## config.mk

```make
export PLATFORM = ihp-sg13g2
export DESIGN_NAME = hconv_row_sequencer_flat
export DESIGN_NICKNAME = d
export VERILOG_FILES = /design/src/rtl/hconv_row_sequencer_if.sv /design/src/rtl/hconv_row_sequencer.sv /design/src/flat_wrapper.sv
export SDC_FILE = /design/constraint.sdc
export NUM_CORES = 1
export LEC_CHECK = 0
export BUFFER_PORTS_ARGS = -buffer_cell sg13g2_buf_2
export CELL_PAD_IN_SITES_DETAIL_PLACEMENT = 1
export CELL_PAD_IN_SITES_GLOBAL_PLACEMENT = 2
export CORE_MARGIN = 24
export CORE_UTILIZATION = 35
export DETAILED_ROUTE_END_ITERATION = 10
export PLACE_DENSITY_LB_ADDON = 0.1
export SYNTH_ARGS = -nofsm -noshare
export SYNTH_HDL_FRONTEND = slang
export SYNTH_SLANG_ARGS = --single-unit
export TNS_END_PERCENT = 30
```

## constraint.sdc

```tcl
create_clock -name clk -period 2.2 [get_ports clk]
set_input_delay 0.33 -clock clk [delete_from_list [all_inputs] [get_ports clk]]
set_output_delay 0.33 -clock clk [all_outputs]
set_load 0.02 [all_outputs]
```

## src/rtl/hconv_row_sequencer_if.sv

```systemverilog
// Stream-in, datapath and stream-out signals of the horizontal row sequencer.
// The master modport is the sequencer; the slave modport is its environment.
interface hconv_row_sequencer_if;
  logic [15:0] s_data;
  logic        s_valid;
  logic        s_ready;
  logic [15:0] hin;
  logic [1:0]  hrowend;
  logic        hclrbuffer;
  logic        step;
  logic [15:0] hout;
  logic [15:0] m_data;
  logic        m_valid;
  logic        m_last;

  modport master (
    input  s_data, s_valid, hout,
    output s_ready, hin, hrowend, hclrbuffer, step, m_data, m_valid, m_last
  );

  modport slave (
    output s_data, s_valid, hout,
    input  s_ready, hin, hrowend, hclrbuffer, step, m_data, m_valid, m_last
  );
endinterface

```

## src/rtl/hconv_row_sequencer.sv

```systemverilog
// Feeds rows of pixels into the horizontal Gaussian datapath with edge tags and
// inter-row flushes, and rebuilds a valid/last output stream from its result.
module hconv_row_sequencer #(
  parameter logic [15:0] IMG_W  = 16'd512,
  parameter logic [15:0] IMG_H  = 16'd512,
  parameter logic [15:0] DP_LAT = 16'd1043,
  parameter logic [7:0]  GAP    = 8'd4
) (
  input  logic                  clk,
  input  logic                  hres_n,
  input  logic                  start,
  input  logic                  abort,
  hconv_row_sequencer_if.master bus,
  output logic                  busy,
  output logic                  done,
  output logic                  err_underrun,
  output logic [15:0]           row_idx
);

  typedef enum logic [2:0] {S_IDLE, S_CLEAR, S_ROW, S_FLUSH, S_GAP, S_DONE} state_e;
  typedef enum logic [1:0] {O_IDLE, O_WAIT, O_EMIT} ostate_e;

  state_e      state_q, state_d;
  ostate_e     ost_q, ost_d;
  logic [15:0] col_q, col_d;
  logic [15:0] cnt_q, cnt_d;
  logic [15:0] row_q, row_d;
  logic        err_q, err_d;
  logic [15:0] hin_q, hin_d;
  logic [1:0]  tag_q, tag_d;
  logic        clr_q, clr_d;
  logic        step_q, step_d;
  logic [15:0] dly_q, dly_d;
  logic [15:0] ocol_q, ocol_d;
  logic [15:0] mdata_q, mdata_d;
  logic        mvalid_q, mvalid_d;
  logic        mlast_q, mlast_d;

  logic last_col;
  logic gap_end;
  logic w_one;

  assign last_col = (col_q == IMG_W - 16'd1);
  assign gap_end  = ({1'b0, cnt_q} + 17'd1) >= {9'd0, GAP};
  assign w_one    = (IMG_W == 16'd1);

  always_comb begin
    state_d  = state_q;
    ost_d    = ost_q;
    col_d    = col_q;
    cnt_d    = cnt_q;
    row_d    = row_q;
    err_d    = err_q;
    dly_d    = dly_q;
    ocol_d   = ocol_q;
    hin_d    = '0;
    tag_d    = 2'b00;
    clr_d    = 1'b0;
    step_d   = 1'b0;
    mdata_d  = '0;
    mvalid_d = 1'b0;
    mlast_d  = 1'b0;

    // Output side: a single delay counter is enough because FLUSH >= DP_LAT
    // keeps consecutive rows from overlapping at the datapath output.
    case (ost_q)
      O_WAIT: begin
        if (dly_q == DP_LAT) begin
          mvalid_d = 1'b1;
          mdata_d  = bus.hout;
          mlast_d  = w_one;
          ocol_d   = 16'd1;
          ost_d    = w_one ? O_IDLE : O_EMIT;
        end else begin
          dly_d = dly_q + 16'd1;
        end
      end
      O_EMIT: begin
        mvalid_d = 1'b1;
        mdata_d  = bus.hout;
        mlast_d  = (ocol_q == IMG_W - 16'd1);
        ocol_d   = ocol_q + 16'd1;
        if (ocol_q == IMG_W - 16'd1) ost_d = O_IDLE;
      end
      default: ;
    endcase

    case (state_q)
      S_IDLE: begin
        if (start && !abort) begin
          state_d = S_CLEAR;
          row_d   = '0;
          err_d   = 1'b0;
        end
      end
      S_CLEAR: begin
        clr_d = 1'b1;
        col_d = '0;
        if (bus.s_valid) state_d = S_ROW;
      end
      S_ROW: begin
        if (bus.s_valid) begin
          hin_d  = bus.s_data;
          step_d = 1'b1;
          tag_d  = last_col ? 2'b01 : 2'b11;
          col_d  = col_q + 16'd1;
          if (col_q == '0) begin
            ost_d = O_WAIT;
            dly_d = '0;
          end
          if (last_col) begin
            state_d = S_FLUSH;
            cnt_d   = '0;
          end
        end else begin
          err_d   = 1'b1;
          ost_d   = O_IDLE;
          state_d = S_CLEAR;
        end
      end
      S_FLUSH: begin
        cnt_d = cnt_q + 16'd1;
        if (cnt_q == DP_LAT - 16'd1) begin
          state_d = S_GAP;
          cnt_d   = '0;
        end
      end
      S_GAP: begin
        if (!gap_end) begin
          cnt_d = cnt_q + 16'd1;
        end else if (row_q < IMG_H - 16'd1) begin
          state_d = S_CLEAR;
          row_d   = row_q + 16'd1;
        end else if (ost_q == O_IDLE) begin
          // Last row: hold here until its final word has left, so done follows m_last.
          state_d = S_DONE;
        end
      end
      S_DONE:  state_d = S_IDLE;
      default: state_d = S_IDLE;
    endcase

    if (abort) begin
      state_d  = S_IDLE;
      ost_d    = O_IDLE;
      clr_d    = 1'b1;
      hin_d    = '0;
      tag_d    = 2'b00;
      step_d   = 1'b0;
      mdata_d  = '0;
      mvalid_d = 1'b0;
      mlast_d  = 1'b0;
    end
  end

  always_ff @(posedge clk or negedge hres_n) begin
    if (!hres_n) begin
      state_q  <= S_IDLE;
      ost_q    <= O_IDLE;
      col_q    <= '0;
      cnt_q    <= '0;
      row_q    <= '0;
      err_q    <= 1'b0;
      dly_q    <= '0;
      ocol_q   <= '0;
      hin_q    <= '0;
      tag_q    <= 2'b00;
      clr_q    <= 1'b0;
      step_q   <= 1'b0;
      mdata_q  <= '0;
      mvalid_q <= 1'b0;
      mlast_q  <= 1'b0;
    end else begin
      state_q  <= state_d;
      ost_q    <= ost_d;
      col_q    <= col_d;
      cnt_q    <= cnt_d;
      row_q    <= row_d;
      err_q    <= err_d;
      dly_q    <= dly_d;
      ocol_q   <= ocol_d;
      hin_q    <= hin_d;
      tag_q    <= tag_d;
      clr_q    <= clr_d;
      step_q   <= step_d;
      mdata_q  <= mdata_d;
      mvalid_q <= mvalid_d;
      mlast_q  <= mlast_d;
    end
  end

  assign bus.s_ready    = (state_q == S_ROW);
  assign bus.hin        = hin_q;
  assign bus.hrowend    = tag_q;
  assign bus.hclrbuffer = clr_q;
  assign bus.step       = step_q;
  assign bus.m_data     = mdata_q;
  assign bus.m_valid    = mvalid_q;
  assign bus.m_last     = mlast_q;
  assign busy           = (state_q != S_IDLE);
  assign done           = (state_q == S_DONE);
  assign err_underrun   = err_q;
  assign row_idx        = row_q;

endmodule

```

## src/flat_wrapper.sv

```systemverilog
// flat-port wrapper written by rule: the top's interface ports become plain ports
module hconv_row_sequencer_flat 
#(
  parameter logic [15:0] IMG_W  = 16'd512,
  parameter logic [15:0] IMG_H  = 16'd512,
  parameter logic [15:0] DP_LAT = 16'd1043,
  parameter logic [7:0]  GAP    = 8'd4
)
  (clk, hres_n, start, abort, busy, done, err_underrun, row_idx, bus_s_data, bus_s_valid, bus_hout, bus_s_ready, bus_hin, bus_hrowend, bus_hclrbuffer, bus_step, bus_m_data, bus_m_valid, bus_m_last);
  hconv_row_sequencer_if bus_i ();
  input  logic clk;
  input  logic hres_n;
  input  logic start;
  input  logic abort;
  output logic busy;
  output logic done;
  output logic err_underrun;
  output logic [15:0] row_idx;
  input wire logic [$bits(bus_i.s_data)-1:0] bus_s_data;
  input wire logic [$bits(bus_i.s_valid)-1:0] bus_s_valid;
  input wire logic [$bits(bus_i.hout)-1:0] bus_hout;
  output wire logic [$bits(bus_i.s_ready)-1:0] bus_s_ready;
  output wire logic [$bits(bus_i.hin)-1:0] bus_hin;
  output wire logic [$bits(bus_i.hrowend)-1:0] bus_hrowend;
  output wire logic [$bits(bus_i.hclrbuffer)-1:0] bus_hclrbuffer;
  output wire logic [$bits(bus_i.step)-1:0] bus_step;
  output wire logic [$bits(bus_i.m_data)-1:0] bus_m_data;
  output wire logic [$bits(bus_i.m_valid)-1:0] bus_m_valid;
  output wire logic [$bits(bus_i.m_last)-1:0] bus_m_last;
  assign bus_i.s_data = bus_s_data;
  assign bus_i.s_valid = bus_s_valid;
  assign bus_i.hout = bus_hout;
  assign bus_s_ready = bus_i.s_ready;
  assign bus_hin = bus_i.hin;
  assign bus_hrowend = bus_i.hrowend;
  assign bus_hclrbuffer = bus_i.hclrbuffer;
  assign bus_step = bus_i.step;
  assign bus_m_data = bus_i.m_data;
  assign bus_m_valid = bus_i.m_valid;
  assign bus_m_last = bus_i.m_last;
  hconv_row_sequencer #(.IMG_W(IMG_W), .IMG_H(IMG_H), .DP_LAT(DP_LAT), .GAP(GAP)) u_core (.clk(clk), .hres_n(hres_n), .start(start), .abort(abort), .bus(bus_i), .busy(busy), .done(done), .err_underrun(err_underrun), .row_idx(row_idx));
endmodule
```

Word-level counts from Yosys, hierarchy flattened. Cells that the tools add are included.

Output and inout port bits: 58. Register bits after elaboration: 124. Bits of input ports: 37. Word-level logic and storage cells: 123.

Magnitude comparators: 2. Add/subtract/negate cells: 6. Eq/ne operators: 25. Muxes and demuxes: 58. Reductions and logical operators: 17.

Operators with widths (number): $mux W16 (19); $pmux W16 S2 (4); $add A16 B1 Y16 const B (5); $pmux W16 S3 (1); $eq A16 B11 Y1 const B (2); $eq A16 B9 Y1 const B (2); $mux W3 (9); $mux W2 (10); $add A16 B1 Y17 const B (1); $ge A17 B3 Y1 const B (1); $logic_not A16 Y1 (1); $lt A16 B9 Y1 const B (1); $pmux W3 S5 (1); $mux W1 (11); $ne A2 B1 Y1 const B (5); $ne A3 B2 Y1 const B (3); $reduce_and A4 Y1 (2); $reduce_bool A2 Y1 (4); $eq A3 B2 Y1 const B (2); $eq A3 B3 Y1 const B (2); $ne A2 B2 Y1 const B (3); $reduce_and A6 Y1 (1); $reduce_bool A3 Y1 (2); $ne A4 B2 Y1 const B (1); other kinds (13) (15).

Logic depth before layout (Yosys ltp). Gate-level depths: netlist of the first run.

Depth in word-level cells: 7. Depth in mapped cells: 10. Depth with buffers taken out: 6.

Least setup slack after synthesis of the first run. No wires, ideal clock.

Kind: register -> register. From: register u_core.dly_q[14]. To: register u_core.mdata_q[10] (netlist: u_core.bus.m_data[10]). Path slack: 895 ps. Required time: 2084 ps. Arrival time: 1189 ps. Setup time: 116 ps. Stages on the path, launching flop included: 9. Path buffers: 2. Period minus slack after synthesis: 1305 ps. Path through: dfrbpq_1 or2_1 nor4_2 nand4_1 mux2_1 buf_4 nor2_2 buf_8 and2_1.

Word-level cells in the longest chain between the ends: 4.

RTL lines: start: declaration (RTL line hconv_row_sequencer.sv:33) `logic [15:0] dly_q, dly_d;`; start signal: assignment (RTL line hconv_row_sequencer.sv:180) `dly_q <= dly_d;`; $eq A16 B11 Y1 (RTL line hconv_row_sequencer.sv:68) `if (dly_q == DP_LAT) begin`; $mux W16 (RTL line hconv_row_sequencer.sv:68); $pmux W16 S2 (RTL line hconv_row_sequencer.sv:66) `case (ost_q)`; $mux W16 (RTL line hconv_row_sequencer.sv:143) `if (abort) begin`; net u_core.mdata_d[10] (RTL line hconv_row_sequencer.sv:35) `logic [15:0] mdata_q, mdata_d;`; end signal: assignment (RTL line hconv_row_sequencer.sv:186) `mdata_q <= mdata_d;`; end: declaration (RTL line hconv_row_sequencer.sv:35).

The timed path passes the listed nets, and every way through them passes these cells. A chain may end at the register's enable or synchronous reset.

Worst setup path in the final report of the first run.
From: register u_core.cnt_q[0]. To: register u_core.cnt_q[15].

Word-level cells in the longest chain between the ends: 4. Elaborated cells on any way between the ends: 9. Classes of those cells: 2 x add/sub; 1 x order compare; 2 x eq/ne; 3 x mux; 1 x reduce/logical.

RTL lines: start: declaration (RTL line hconv_row_sequencer.sv:26) `logic [15:0] cnt_q, cnt_d;`; start signal: assignment (RTL line hconv_row_sequencer.sv:177) `cnt_q <= cnt_d;`; $add A16 B1 Y17 (RTL line hconv_row_sequencer.sv:44) `assign gap_end = ({1'b0, cnt_q} + 17'd1) >= {9'd0, GAP};`; $ge A17 B3 Y1 (RTL line hconv_row_sequencer.sv:44); $ne A2 B2 Y1 (no source line); $reduce_and A4 Y1 (no source line).

Parallel ways exist; a longest one is shown, timed or not. The select of a mux whose other input is x is not followed.

==> results of run 1 <==
cell families after synthesis:
logic type / Yosys count / share of synthesized area
multiplexers: 6 / 0.01025
AND/OR/NAND/NOR: 293 / 0.2511
AO/OA/AOI/OAI: 96 / 0.08625
flip-flops: 123 / 0.5672
buffers and inverters: 53 / 0.04424
XOR/XNOR: 30 / 0.04099
cells in the mapped netlist (all sizes together):
library cell / count / area share
buf: 35 / 0.035
nor4: 17 / 0.020
inv: 18 / 0.0092
or2: 4 / 0.0034
a221oi: 1 / 0.0014
nor2b: 15 / 0.013
dfrbpq: 123 / 0.57
or4: 2 / 0.0027
nand3: 29 / 0.025
and2: 52 / 0.044
a21oi: 29 / 0.025
nand2b: 13 / 0.011
nand4: 16 / 0.016
nor3: 16 / 0.014
xnor2: 14 / 0.019
a22oi: 1 / 0.0010
nand3b: 8 / 0.0096
and3: 7 / 0.0084
mux2: 6 / 0.010
nand2: 43 / 0.029
a21o: 9 / 0.011
and4: 5 / 0.0068
xor2: 16 / 0.022
nor2: 66 / 0.046
o21ai: 56 / 0.048
report_power, final:
part	total, W	internal [W]	switching [W]
logic	0.000722	0.000303	0.000418
clock network	0.00301	0.00216	0.000848
registers	0.00373	0.00348	0.000244
final cells by class:
class                      instances  share of cell area
clock inverter                     5            0.002100
sequential                       123              0.4649
inverter                          18            0.007559
clock buffer                      49              0.1160
timing repair buffer             139             0.09099
multi-input combinational        425              0.3184
flip-flops by register name, summed over array words and instances (netlist names), 2 cells and up:
signal and flops:
u_core.ocol_q 16, u_core.bus.m_data 16, u_core.dly_q 16, u_core.cnt_q 16, u_core.ost_q 2, u_core.col_q 16, u_core.state_q 3, u_core.row_idx 16
u_core.bus.hrowend 2, u_core.bus.hin 16
worst max-delay path: cells and delay by family (launching register included):
family | cells | cell delay, ns
AND/OR/NAND/NOR | 3 | 0.58
buffers and inverters | 1 | 0.23
flip-flops | 1 | 0.26
AO/OA/AOI/OAI | 3 | 0.43
stage by stage:
stage	power, W	utilization
finish	0.007457	0.4386
global route	0.007757	0.4386
CTS	0.007522	0.4386
detailed placement	0.004486	0.3867
global placement	0.004471	0.3867
floorplan	0.004228	-
worst max path at each step:
stage,end,start
5_1_grt,u_core.bus.m_data[8],u_core.dly_q[9]
2_1_floorplan,u_core.row_idx[8],abort
6_report,u_core.cnt_q[15],u_core.cnt_q[0]
3_3_place_gp,u_core.bus.m_data[1],u_core.dly_q[9]
3_5_place_dp,u_core.bus.m_data[7],u_core.dly_q[7]
4_1_cts,u_core.cnt_q[15],u_core.cnt_q[5]
layer usage:
metal / share of wire / global-route usage / vias to the layer above
Metal1: - / - / 2448
Metal2: 0.57 / 0.1568 / 2205
Metal3: 0.42 / 0.09314 / 31
Metal4: 0.011 / 0.0008094 / 0
Metal5: 0 / 0 / -
==> flow_metrics.py, run 1 <==
metrics = {
    "flow_run": {
        "maxCapViolations": 0,
    },
    "clock_tree": {
        "postCtsSetupRepairBufs": 0,
        "ctsHtreeMaxLevel": 5,
        "cts_buffers": 49,
        "cts.sinks": 123,
        "cts_tree": "done",
        "ctsRootBufferMaster": "buf_8",
        "cts_resized": 0,
        "clock_latency_ns": 0.37,
        "clkTransAtPathRegs_ns": 0.02,
        "ctsHoldBuffers": 0,
        "clk_path_buf_depth": 3,
    },
    "global_routing": {
        "grt_pass1_vias": 5153,
        "grt_use_total": 0.06095,
        "grt_max_degree": 17,
        "overflow": 0,
        "antenna_found_initial": 0,
        "grt_pass1_wl_mm": 34.51,
    },
    "sta": {
        "hold_viol_final": 0,
        "post-route-min-period_ns": 1.635,
        "slew_violations": 0,
        "fin_skew_ns": 0.005976,
        "drv_fanout": 1,
        "setup_viol": 0,
        "fin_setup_tns_ns": 0,
        "finalCritPeriodShare": 0.7430,
        "holdWs_ns": 0.1128,
        "tightest_slew_ns": 0.3801,
        "max_slew_margin": 0.8484,
        "fmax_mhz": 611.7,
        "grt_setup_unrepaired": "false",
        "fin_ws_ns": 0.5653,
    },
    "finish": {
        "nets": 793,
        "final_common_cell": "dfrbpq_1",
        "fillers": 1965,
        "regArea_um2": 6026,
        "final_cell_mix": "dfrbpq_1, buf_2, nor2_1",
        "n_antenna_cell": 0,
        "stdcell_count": 759,
        "final_area_um2": 12960,
        "drive_gt1_frac": 0.2016,
        "multi_input_area_um2": 4128,
        "area_growth_pct": 22.02,
    },
    "synthesis": {
        "synthCells": 601,
        "netlist_area_um2": 10620,
        "yosysUniqueCellTypes": 34,
        "avgSynthCellArea_um2": 17.68,
        "syn_nets": 638,
        "synth_warnings": 1,
        "ys_seq_elements": 123,
        "yosysSeqAreaShare": 0.5672,
    },
    "critical_path": {
        "cp-end-kind": "flop",
        "cp_cell_sequence": "nand2_1 -> and4_1 -> a21oi_1 -> and2_1 -> buf_1 -> o21ai_1 -> o21ai_1",
        "worst-endpoint-arrival_ns": 1.87,
        "timing.critical_path.mode_cell": "o21ai_1",
        "r2r-end": "u_core.cnt_q[15]",
        "worst-setup-path-type": "reg -> reg",
        "max_stage_delay_ns": 0.27,
        "cpMaxStageDelayCell": "a21oi_1",
        "reg2reg_depth": 7,
        "crit_path_start_kind": "flop",
        "worstPathRequired_ns": 2.43,
        "r2r_start": "u_core.cnt_q[0]",
        "rrSetupSlack_ns": 0.57,
        "cp_max_fo": 8,
    },
    "drt": {
        "vias": 4684,
        "drt-initial-drc-count": 173,
        "dr_wl_metal3_mm": 9.246,
        "wl_per_cell_um": 28.97,
        "drc": 0,
        "wl_metal4_um": 243,
        "postRouteAntennaNets": 0,
        "viasPerCell": 6.171,
        "wl_metal2_mm": 12.50,
        "first_pass_iters": 4,
        "wl_mm": 21.99,
    },
    "placement": {
        "portBuffers": 94,
        "hpwl_mm": 16.58,
        "place_congestion": 0.5000,
        "place_ws_ns": 0.5637,
        "placed_cells": 705,
        "placed_area_um2": 11430,
    },
    "floorplan": {
        "fp.dieH_um": 222.2,
        "tap_cells": 0,
        "pin_count": 95,
        "rows": 45,
        "start_util": 0.3594,
        "die_w_um": 222.2,
        "die-area_um2": 49380,
        "core_area_um2": 29560,
    },
    "outcome": {
        "outcome": "complete, but fails checks",
        "violations": "fanout limit",
    },
    "hold_path": {
        "min_to": "u_core.bus.m_data[13]",
        "hp-start": "bus_hout[13]",
        "whs_path_depth": 2,
        "hp-class": "in -> reg",
    },
    "pwr": {
        "ir_drop_mv": 12.22,
        "power.density_nw_per_um2": 575.3,
        "leakagePower_nw": 1061,
    },
}
Note: power is estimated with default switching activity, not from simulation.
==> run 2, diff against run 1 <==
==> constraint.sdc (replaced) <==
create_clock -name clk -period 1.4 [get_ports clk]
set_input_delay 0.21 -clock clk [delete_from_list [all_inputs] [get_ports clk]]
set_output_delay 0.21 -clock clk [all_outputs]
set_load 0.02 [all_outputs]
==> run 2 against run 1 <==
The run still ends with fanout limit unresolved. Total power up 60%. Cell count increased by 13%. Critical path depth grew 1. Combinational power rose by 99%. Register-to-register slack worse by 0.50 ns. Worst setup slack got worse by 0.50 ns. Via count rose by 7.7%. Design area is 9.1% higher. Utilization rose by 4.0 points. Sequential share of layout area shrank 3.8 points. Hold slack worse by 0.0051 ns. Non-clock buffer count grew 99. Critical endpoint is now u_core.ocol_q[3]. Largest power group unchanged. Highest routed layer is now Metal5.
==> flow_metrics.py, run 2 (same netlist as run 1, synthesis figures left out) <==
metrics = {
    "placement": {
        "portBuffers": 94,
        "place_congestion": 0.5061,
        "placed_cells": 763,
        "placed_area_um2": 11920,
        "hpwl_mm": 17.42,
    },
    "finish": {
        "final_area_um2": 14150,
        "final_cell_mix": "dfrbpq_1, buf_2, buf_1",
        "nets": 892,
        "final_core_util": 0.4786,
        "drive_gt1_frac": 0.2203,
        "final_common_cell": "dfrbpq_1",
        "area_growth_pct": 33.15,
        "n_antenna_cell": 0,
        "stdcell_count": 858,
    },
    "pwr": {
        "leakagePower_nw": 984.9,
        "ir_drop_mv": 6.473,
        "power.density_nw_per_um2": 845.7,
    },
    "floorplan": {
        "start_util": 0.3594,
        "tap_cells": 0,
        "fp.dieH_um": 222.2,
        "pin_count": 95,
        "core_area_um2": 29560,
        "die-area_um2": 49380,
        "rows": 45,
        "die_w_um": 222.2,
    },
    "global_routing": {
        "grt_pass1_wl_mm": 36.86,
        "grt_max_degree": 17,
        "overflow": 0,
        "grt_use_total": 0.06550,
        "grt_pass1_vias": 5426,
        "antenna_found_initial": 0,
    },
    "clock_tree": {
        "clk_path_buf_depth": 3,
        "ctsRootBufferMaster": "buf_8",
        "cts_buffers": 49,
        "cts.sinks": 123,
        "clkTransAtPathRegs_ns": 0.02,
        "clock_latency_ns": 0.37,
        "cts_tree": "done",
        "ctsHtreeMaxLevel": 5,
    },
    "critical_path": {
        "r2r-end": "u_core.ocol_q[3]",
        "crit_path_start_kind": "flop",
        "endpoint": "u_core.ocol_q[3]",
        "worst-setup-path-type": "reg -> reg",
        "max_stage_delay_ns": 0.21,
        "cp-end-kind": "flop",
        "cp_max_fo": 4,
        "cp-startpoint": "u_core.dly_q[1]",
        "reg2reg_depth": 8,
        "cpMaxStageDelayCell": "mux2_2",
        "worst-endpoint-arrival_ns": 1.59,
        "worstPathRequired_ns": 1.65,
        "cp_cell_sequence": "and3_2 -> and2_1 -> nand4_1 -> mux2_2 -> buf_8 -> buf_8 -> a21o_1 -> a21o_1",
        "rrSetupSlack_ns": 0.06,
        "r2r_start": "u_core.dly_q[1]",
    },
    "drt": {
        "first_pass_iters": 4,
        "wl_per_cell_um": 27.68,
        "viasPerCell": 5.879,
        "drt-initial-drc-count": 186,
        "postRouteAntennaNets": 0,
        "vias": 5044,
        "wl_mm": 23.75,
        "drc": 0,
    },
    "flow_run": {
        "maxCapViolations": 0,
    },
    "sta": {
        "setup_viol": 0,
        "fmax_mhz": 747.1,
        "hold_viol_final": 0,
        "slew_violations": 0,
        "drv_fanout": 1,
        "fin_skew_ns": 0.005167,
        "post-route-min-period_ns": 1.338,
        "tightest_slew_ns": 0.3128,
        "max_slew_margin": 0.8753,
        "holdWs_ns": 0.1078,
        "finalCritPeriodShare": 0.9560,
    },
    "hold_path": {
        "hp-class": "in -> reg",
    },
    "outcome": {
        "outcome": "complete, but fails checks",
        "violations": "fanout limit",
    },
}
run 2: critical path: cells and delay by family, from the launching register on:
kind,cells,cell delay (ns)
compound gates,2,0.21
buf+inv,2,0.16
flops,1,0.19
simple gates,3,0.44
mux,1,0.21
run 2: worst min-delay path by stage:
stage / depth (start not counted) / slack (ns) / from / to
after floorplan: 1 / 0.27 / u_core.cnt_q[15] / u_core.cnt_q[15]
after global placement: 1 / 0.28 / u_core.cnt_q[15] / u_core.cnt_q[15]
after detailed placement: 1 / 0.29 / u_core.row_idx[15] / u_core.row_idx[15]
after CTS: 2 / 0.09 / abort / u_core.bus.hrowend[0]
after global routing: 1 / 0.11 / hres_n / u_core.bus.m_data[1]
final: 2 / 0.11 / abort / u_core.bus.hrowend[0]
run 2: layout make-up:
| type | instances | area (um2) |
|---|---|---|
| fillers | 1981 | 15410 |
| flip-flops and latches | 123 | 6031 |
| multi-input cells | 425 | 4184 |
| repair buffers | 238 | 2301 |
| clock buffers | 49 | 1504 |
| inverters | 18 | 97.98 |
| clock inverters | 5 | 27.22 |
run 2: timing repair:
| item | in CTS | in global routing |
|---|---|---|
| endpoints found under the hold margin | 32 | 0 |
| setup buffers | 0 | 9 |
| hold buffers | 32 | 0 |
| endpoints found under the setup margin | 2 | 64 |
| pin swaps | 1 | 11 |
| resized for setup | 2 | 19 |
run 2: layer usage:
metal | vias to the layer above | GRT usage | wire length (um)
Metal5 | - | 0 | 3
Metal1 | 2659 | - | -
Metal2 | 2348 | 0.1770 | 14110
Metal4 | 2 | 0.0007195 | 298
Metal3 | 35 | 0.09363 | 9332
run 2: stage by stage:
stage	power (W)	setup WS, ns	setup TNS, ns
floorplan	0.006644	0.09538	0
global placement	0.007130	-0.03810	-0.07216
detailed placement	0.007177	-0.02281	-0.03424
CTS	0.01201	0.01104	0
global route	0.01244	-0.02593	-0.06467
finish	0.01196	0.06155	0
run 2: power by group:
part	switching, W	total, W	internal, W
combinational	0.000815	0.00144	0.000621
clock	0.00136	0.00475	0.00339
sequential	0.000295	0.00578	0.00548
==> run 3, diff against run 2 <==
--- a/config.mk
+++ b/config.mk
@@ -8,10 +8,11 @@
 export BUFFER_PORTS_ARGS = -buffer_cell sg13g2_buf_2
 export CELL_PAD_IN_SITES_DETAIL_PLACEMENT = 1
 export CELL_PAD_IN_SITES_GLOBAL_PLACEMENT = 2
+export CORE_ASPECT_RATIO = 1.1
 export CORE_MARGIN = 24
 export CORE_UTILIZATION = 35
 export DETAILED_ROUTE_END_ITERATION = 10
-export PLACE_DENSITY_LB_ADDON = 0.1
+export PLACE_DENSITY = 0.77
 export SYNTH_ARGS = -nofsm -noshare
 export SYNTH_HDL_FRONTEND = slang
 export SYNTH_SLANG_ARGS = --single-unit
==> run 3 against run 2 <==
The run still ends with fanout limit unresolved. Clock power about the same. Worst setup slack worse by 0.00070 ns. Largest power group unchanged. Critical path depth shrank 1.
==> flow_metrics.py, run 3 (same netlist as run 1, synthesis figures left out) <==
metrics = {
    "clock_tree": {
        "cts_tree": "done",
        "clock_latency_ns": 0.37,
        "clk_path_buf_depth": 3,
        "ctsRootBufferMaster": "buf_8",
        "cts.sinks": 123,
        "ctsHtreeMaxLevel": 5,
        "clkTransAtPathRegs_ns": 0.02,
        "cts_buffers": 49,
    },
    "critical_path": {
        "worst-setup-path-type": "reg -> reg",
        "worst-endpoint-arrival_ns": 1.58,
        "cp-startpoint": "u_core.col_q[12]",
        "r2r-end": "u_core.cnt_q[8]",
        "rrSetupSlack_ns": 0.06,
        "reg2reg_depth": 7,
        "endpoint": "u_core.cnt_q[8]",
        "r2r_start": "u_core.col_q[12]",
        "crit_path_start_kind": "flop",
        "worstPathRequired_ns": 1.64,
        "cp-end-kind": "flop",
        "cp_max_fo": 6,
    },
    "pwr": {
        "share_seq_of_total_power": 0.487,
        "cell_internal_pwr_w": 0.009479,
        "p_clk_frac": 0.396,
        "p_sw_frac": 0.2068,
        "leakagePower_nw": 987.3,
        "ir_drop_mv": 15.77,
        "p_switching_w": 0.002472,
        "power.density_nw_per_um2": 849.0,
        "p_comb_frac": 0.117,
    },
    "drt": {
        "dr_wl_metal3_mm": 9.662,
        "postRouteAntennaNets": 0,
        "viasPerCell": 5.892,
        "drt-initial-drc-count": 226,
        "vias": 4979,
        "drc": 0,
        "wl_metal4_um": 135,
        "wl_per_cell_um": 27.95,
        "wl_mm": 23.62,
        "wl_metal2_mm": 13.81,
        "first_pass_iters": 4,
    },
    "sta": {
        "fin_skew_ns": 0.006261,
        "holdWs_ns": 0.05030,
        "grt_setup_unrepaired": "true",
        "setup_viol": 0,
        "finalCritPeriodShare": 0.9565,
        "hold_viol_final": 0,
        "fin_ws_ns": 0.06085,
        "drv_fanout": 1,
        "tightest_slew_ns": 0.2698,
        "post-route-min-period_ns": 1.339,
        "fmax_mhz": 746.7,
        "slew_violations": 0,
        "max_slew_margin": 0.8924,
    },
    "hold_path": {
        "hp-class": "in -> reg",
    },
    "finish": {
        "nets": 879,
        "fillers": 1981,
        "multi_input_area_um2": 4211,
        "n_antenna_cell": 0,
        "final_common_cell": "dfrbpq_1",
        "area_growth_pct": 32.52,
        "final_cell_mix": "dfrbpq_1, buf_2, buf_1",
        "final_core_util": 0.4771,
        "drive_gt1_frac": 0.2201,
        "regArea_um2": 6029,
    },
    "global_routing": {
        "overflow": 0,
        "grt_use_total": 0.06435,
        "grt_max_degree": 17,
        "grt_pass1_vias": 5396,
        "antenna_found_initial": 0,
        "grt_pass1_wl_mm": 36.61,
    },
    "placement": {
        "hpwl_mm": 17.65,
        "place_congestion": 0.5278,
        "portBuffers": 94,
        "place_ws_ns": -0.07869,
    },
    "floorplan": {
        "core_area_um2": 29510,
        "die_w_um": 214.1,
        "rows": 47,
        "die-area_um2": 49400,
        "fp.dieH_um": 230.7,
        "start_util": 0.3600,
        "pin_count": 95,
        "tap_cells": 0,
    },
    "flow_run": {
        "maxCapViolations": 0,
    },
    "outcome": {
        "violations": "fanout limit",
        "outcome": "complete, but fails checks",
    },
}
==> run 3: worst min path at each step <==
stage                                  start                  to  slack (ns)  depth (start not counted)
final                                  abort   u_core.state_q[0]        0.05                          2
after global routing                   abort   u_core.state_q[0]        0.03                          2
after CTS                              abort   u_core.state_q[0]        0.04                          2
after detailed placement  u_core.row_idx[14]  u_core.row_idx[14]        0.29                          1
after global placement    u_core.row_idx[15]  u_core.row_idx[15]        0.29                          1
after floorplan             u_core.cnt_q[15]    u_core.cnt_q[15]        0.27                          1
==> run 3: timing repair <==
item | 4_1_cts | 5_1_grt
setup buffers | 0 | 2
hold endpoints to repair | 32 | 0
resized for setup | 1 | 18
setup endpoints to repair | 24 | 46
hold buffers | 32 | 0
pin swaps | 1 | 10
==> run 3: cell type report <==
cell class              instances  share of cell area
clock buffers                  49              0.1068
clock inverters                 5            0.001933
inverters                      18            0.006960
multi-input cells             425              0.2991
flip-flops and latches        123              0.4283
repair buffers                225              0.1569
==> run 3: metal layers <==
| metal | share of wire | track usage |
|---|---|---|
| Metal2 | 0.58 | 0.1695 |
| Metal3 | 0.41 | 0.09495 |
| Metal4 | 0.0057 | 0.0002626 |
| Metal5 | 0.00017 | 0 |
==> run 3: power by group through the flow <==
stage	combinational [W]	sequential [W]	clock, W
after global placement	0.00128	0.00582	0
after global routing	0.00157	0.00587	0.00500
final	0.00140	0.00582	0.00474
after floorplan	0.000894	0.00575	0
after CTS	0.00140	0.00580	0.00480
after detailed placement	0.00133	0.00583	0
==> run 3: critical path, stage by stage (launching register included) <==
cell and delay, ns:
dfrbpq_1 0.19, or4_1 0.23, nor4_2 0.18, nand3_1 0.17, and2_2 0.15, buf_2 0.11, o21ai_1 0.12, nand2_1 0.07
==> run 3: through the flow <==
step	total power, W	area [um2]	std cells	setup TNS [ns]
floorplan	0.006644	10620	601	0
global placement	0.007098	11910	757	0
detailed placement	0.007156	11910	757	-0.3618
CTS	0.01200	13970	843	0
global route	0.01244	14080	845	-0.4099
finish	0.01195	14080	845	0
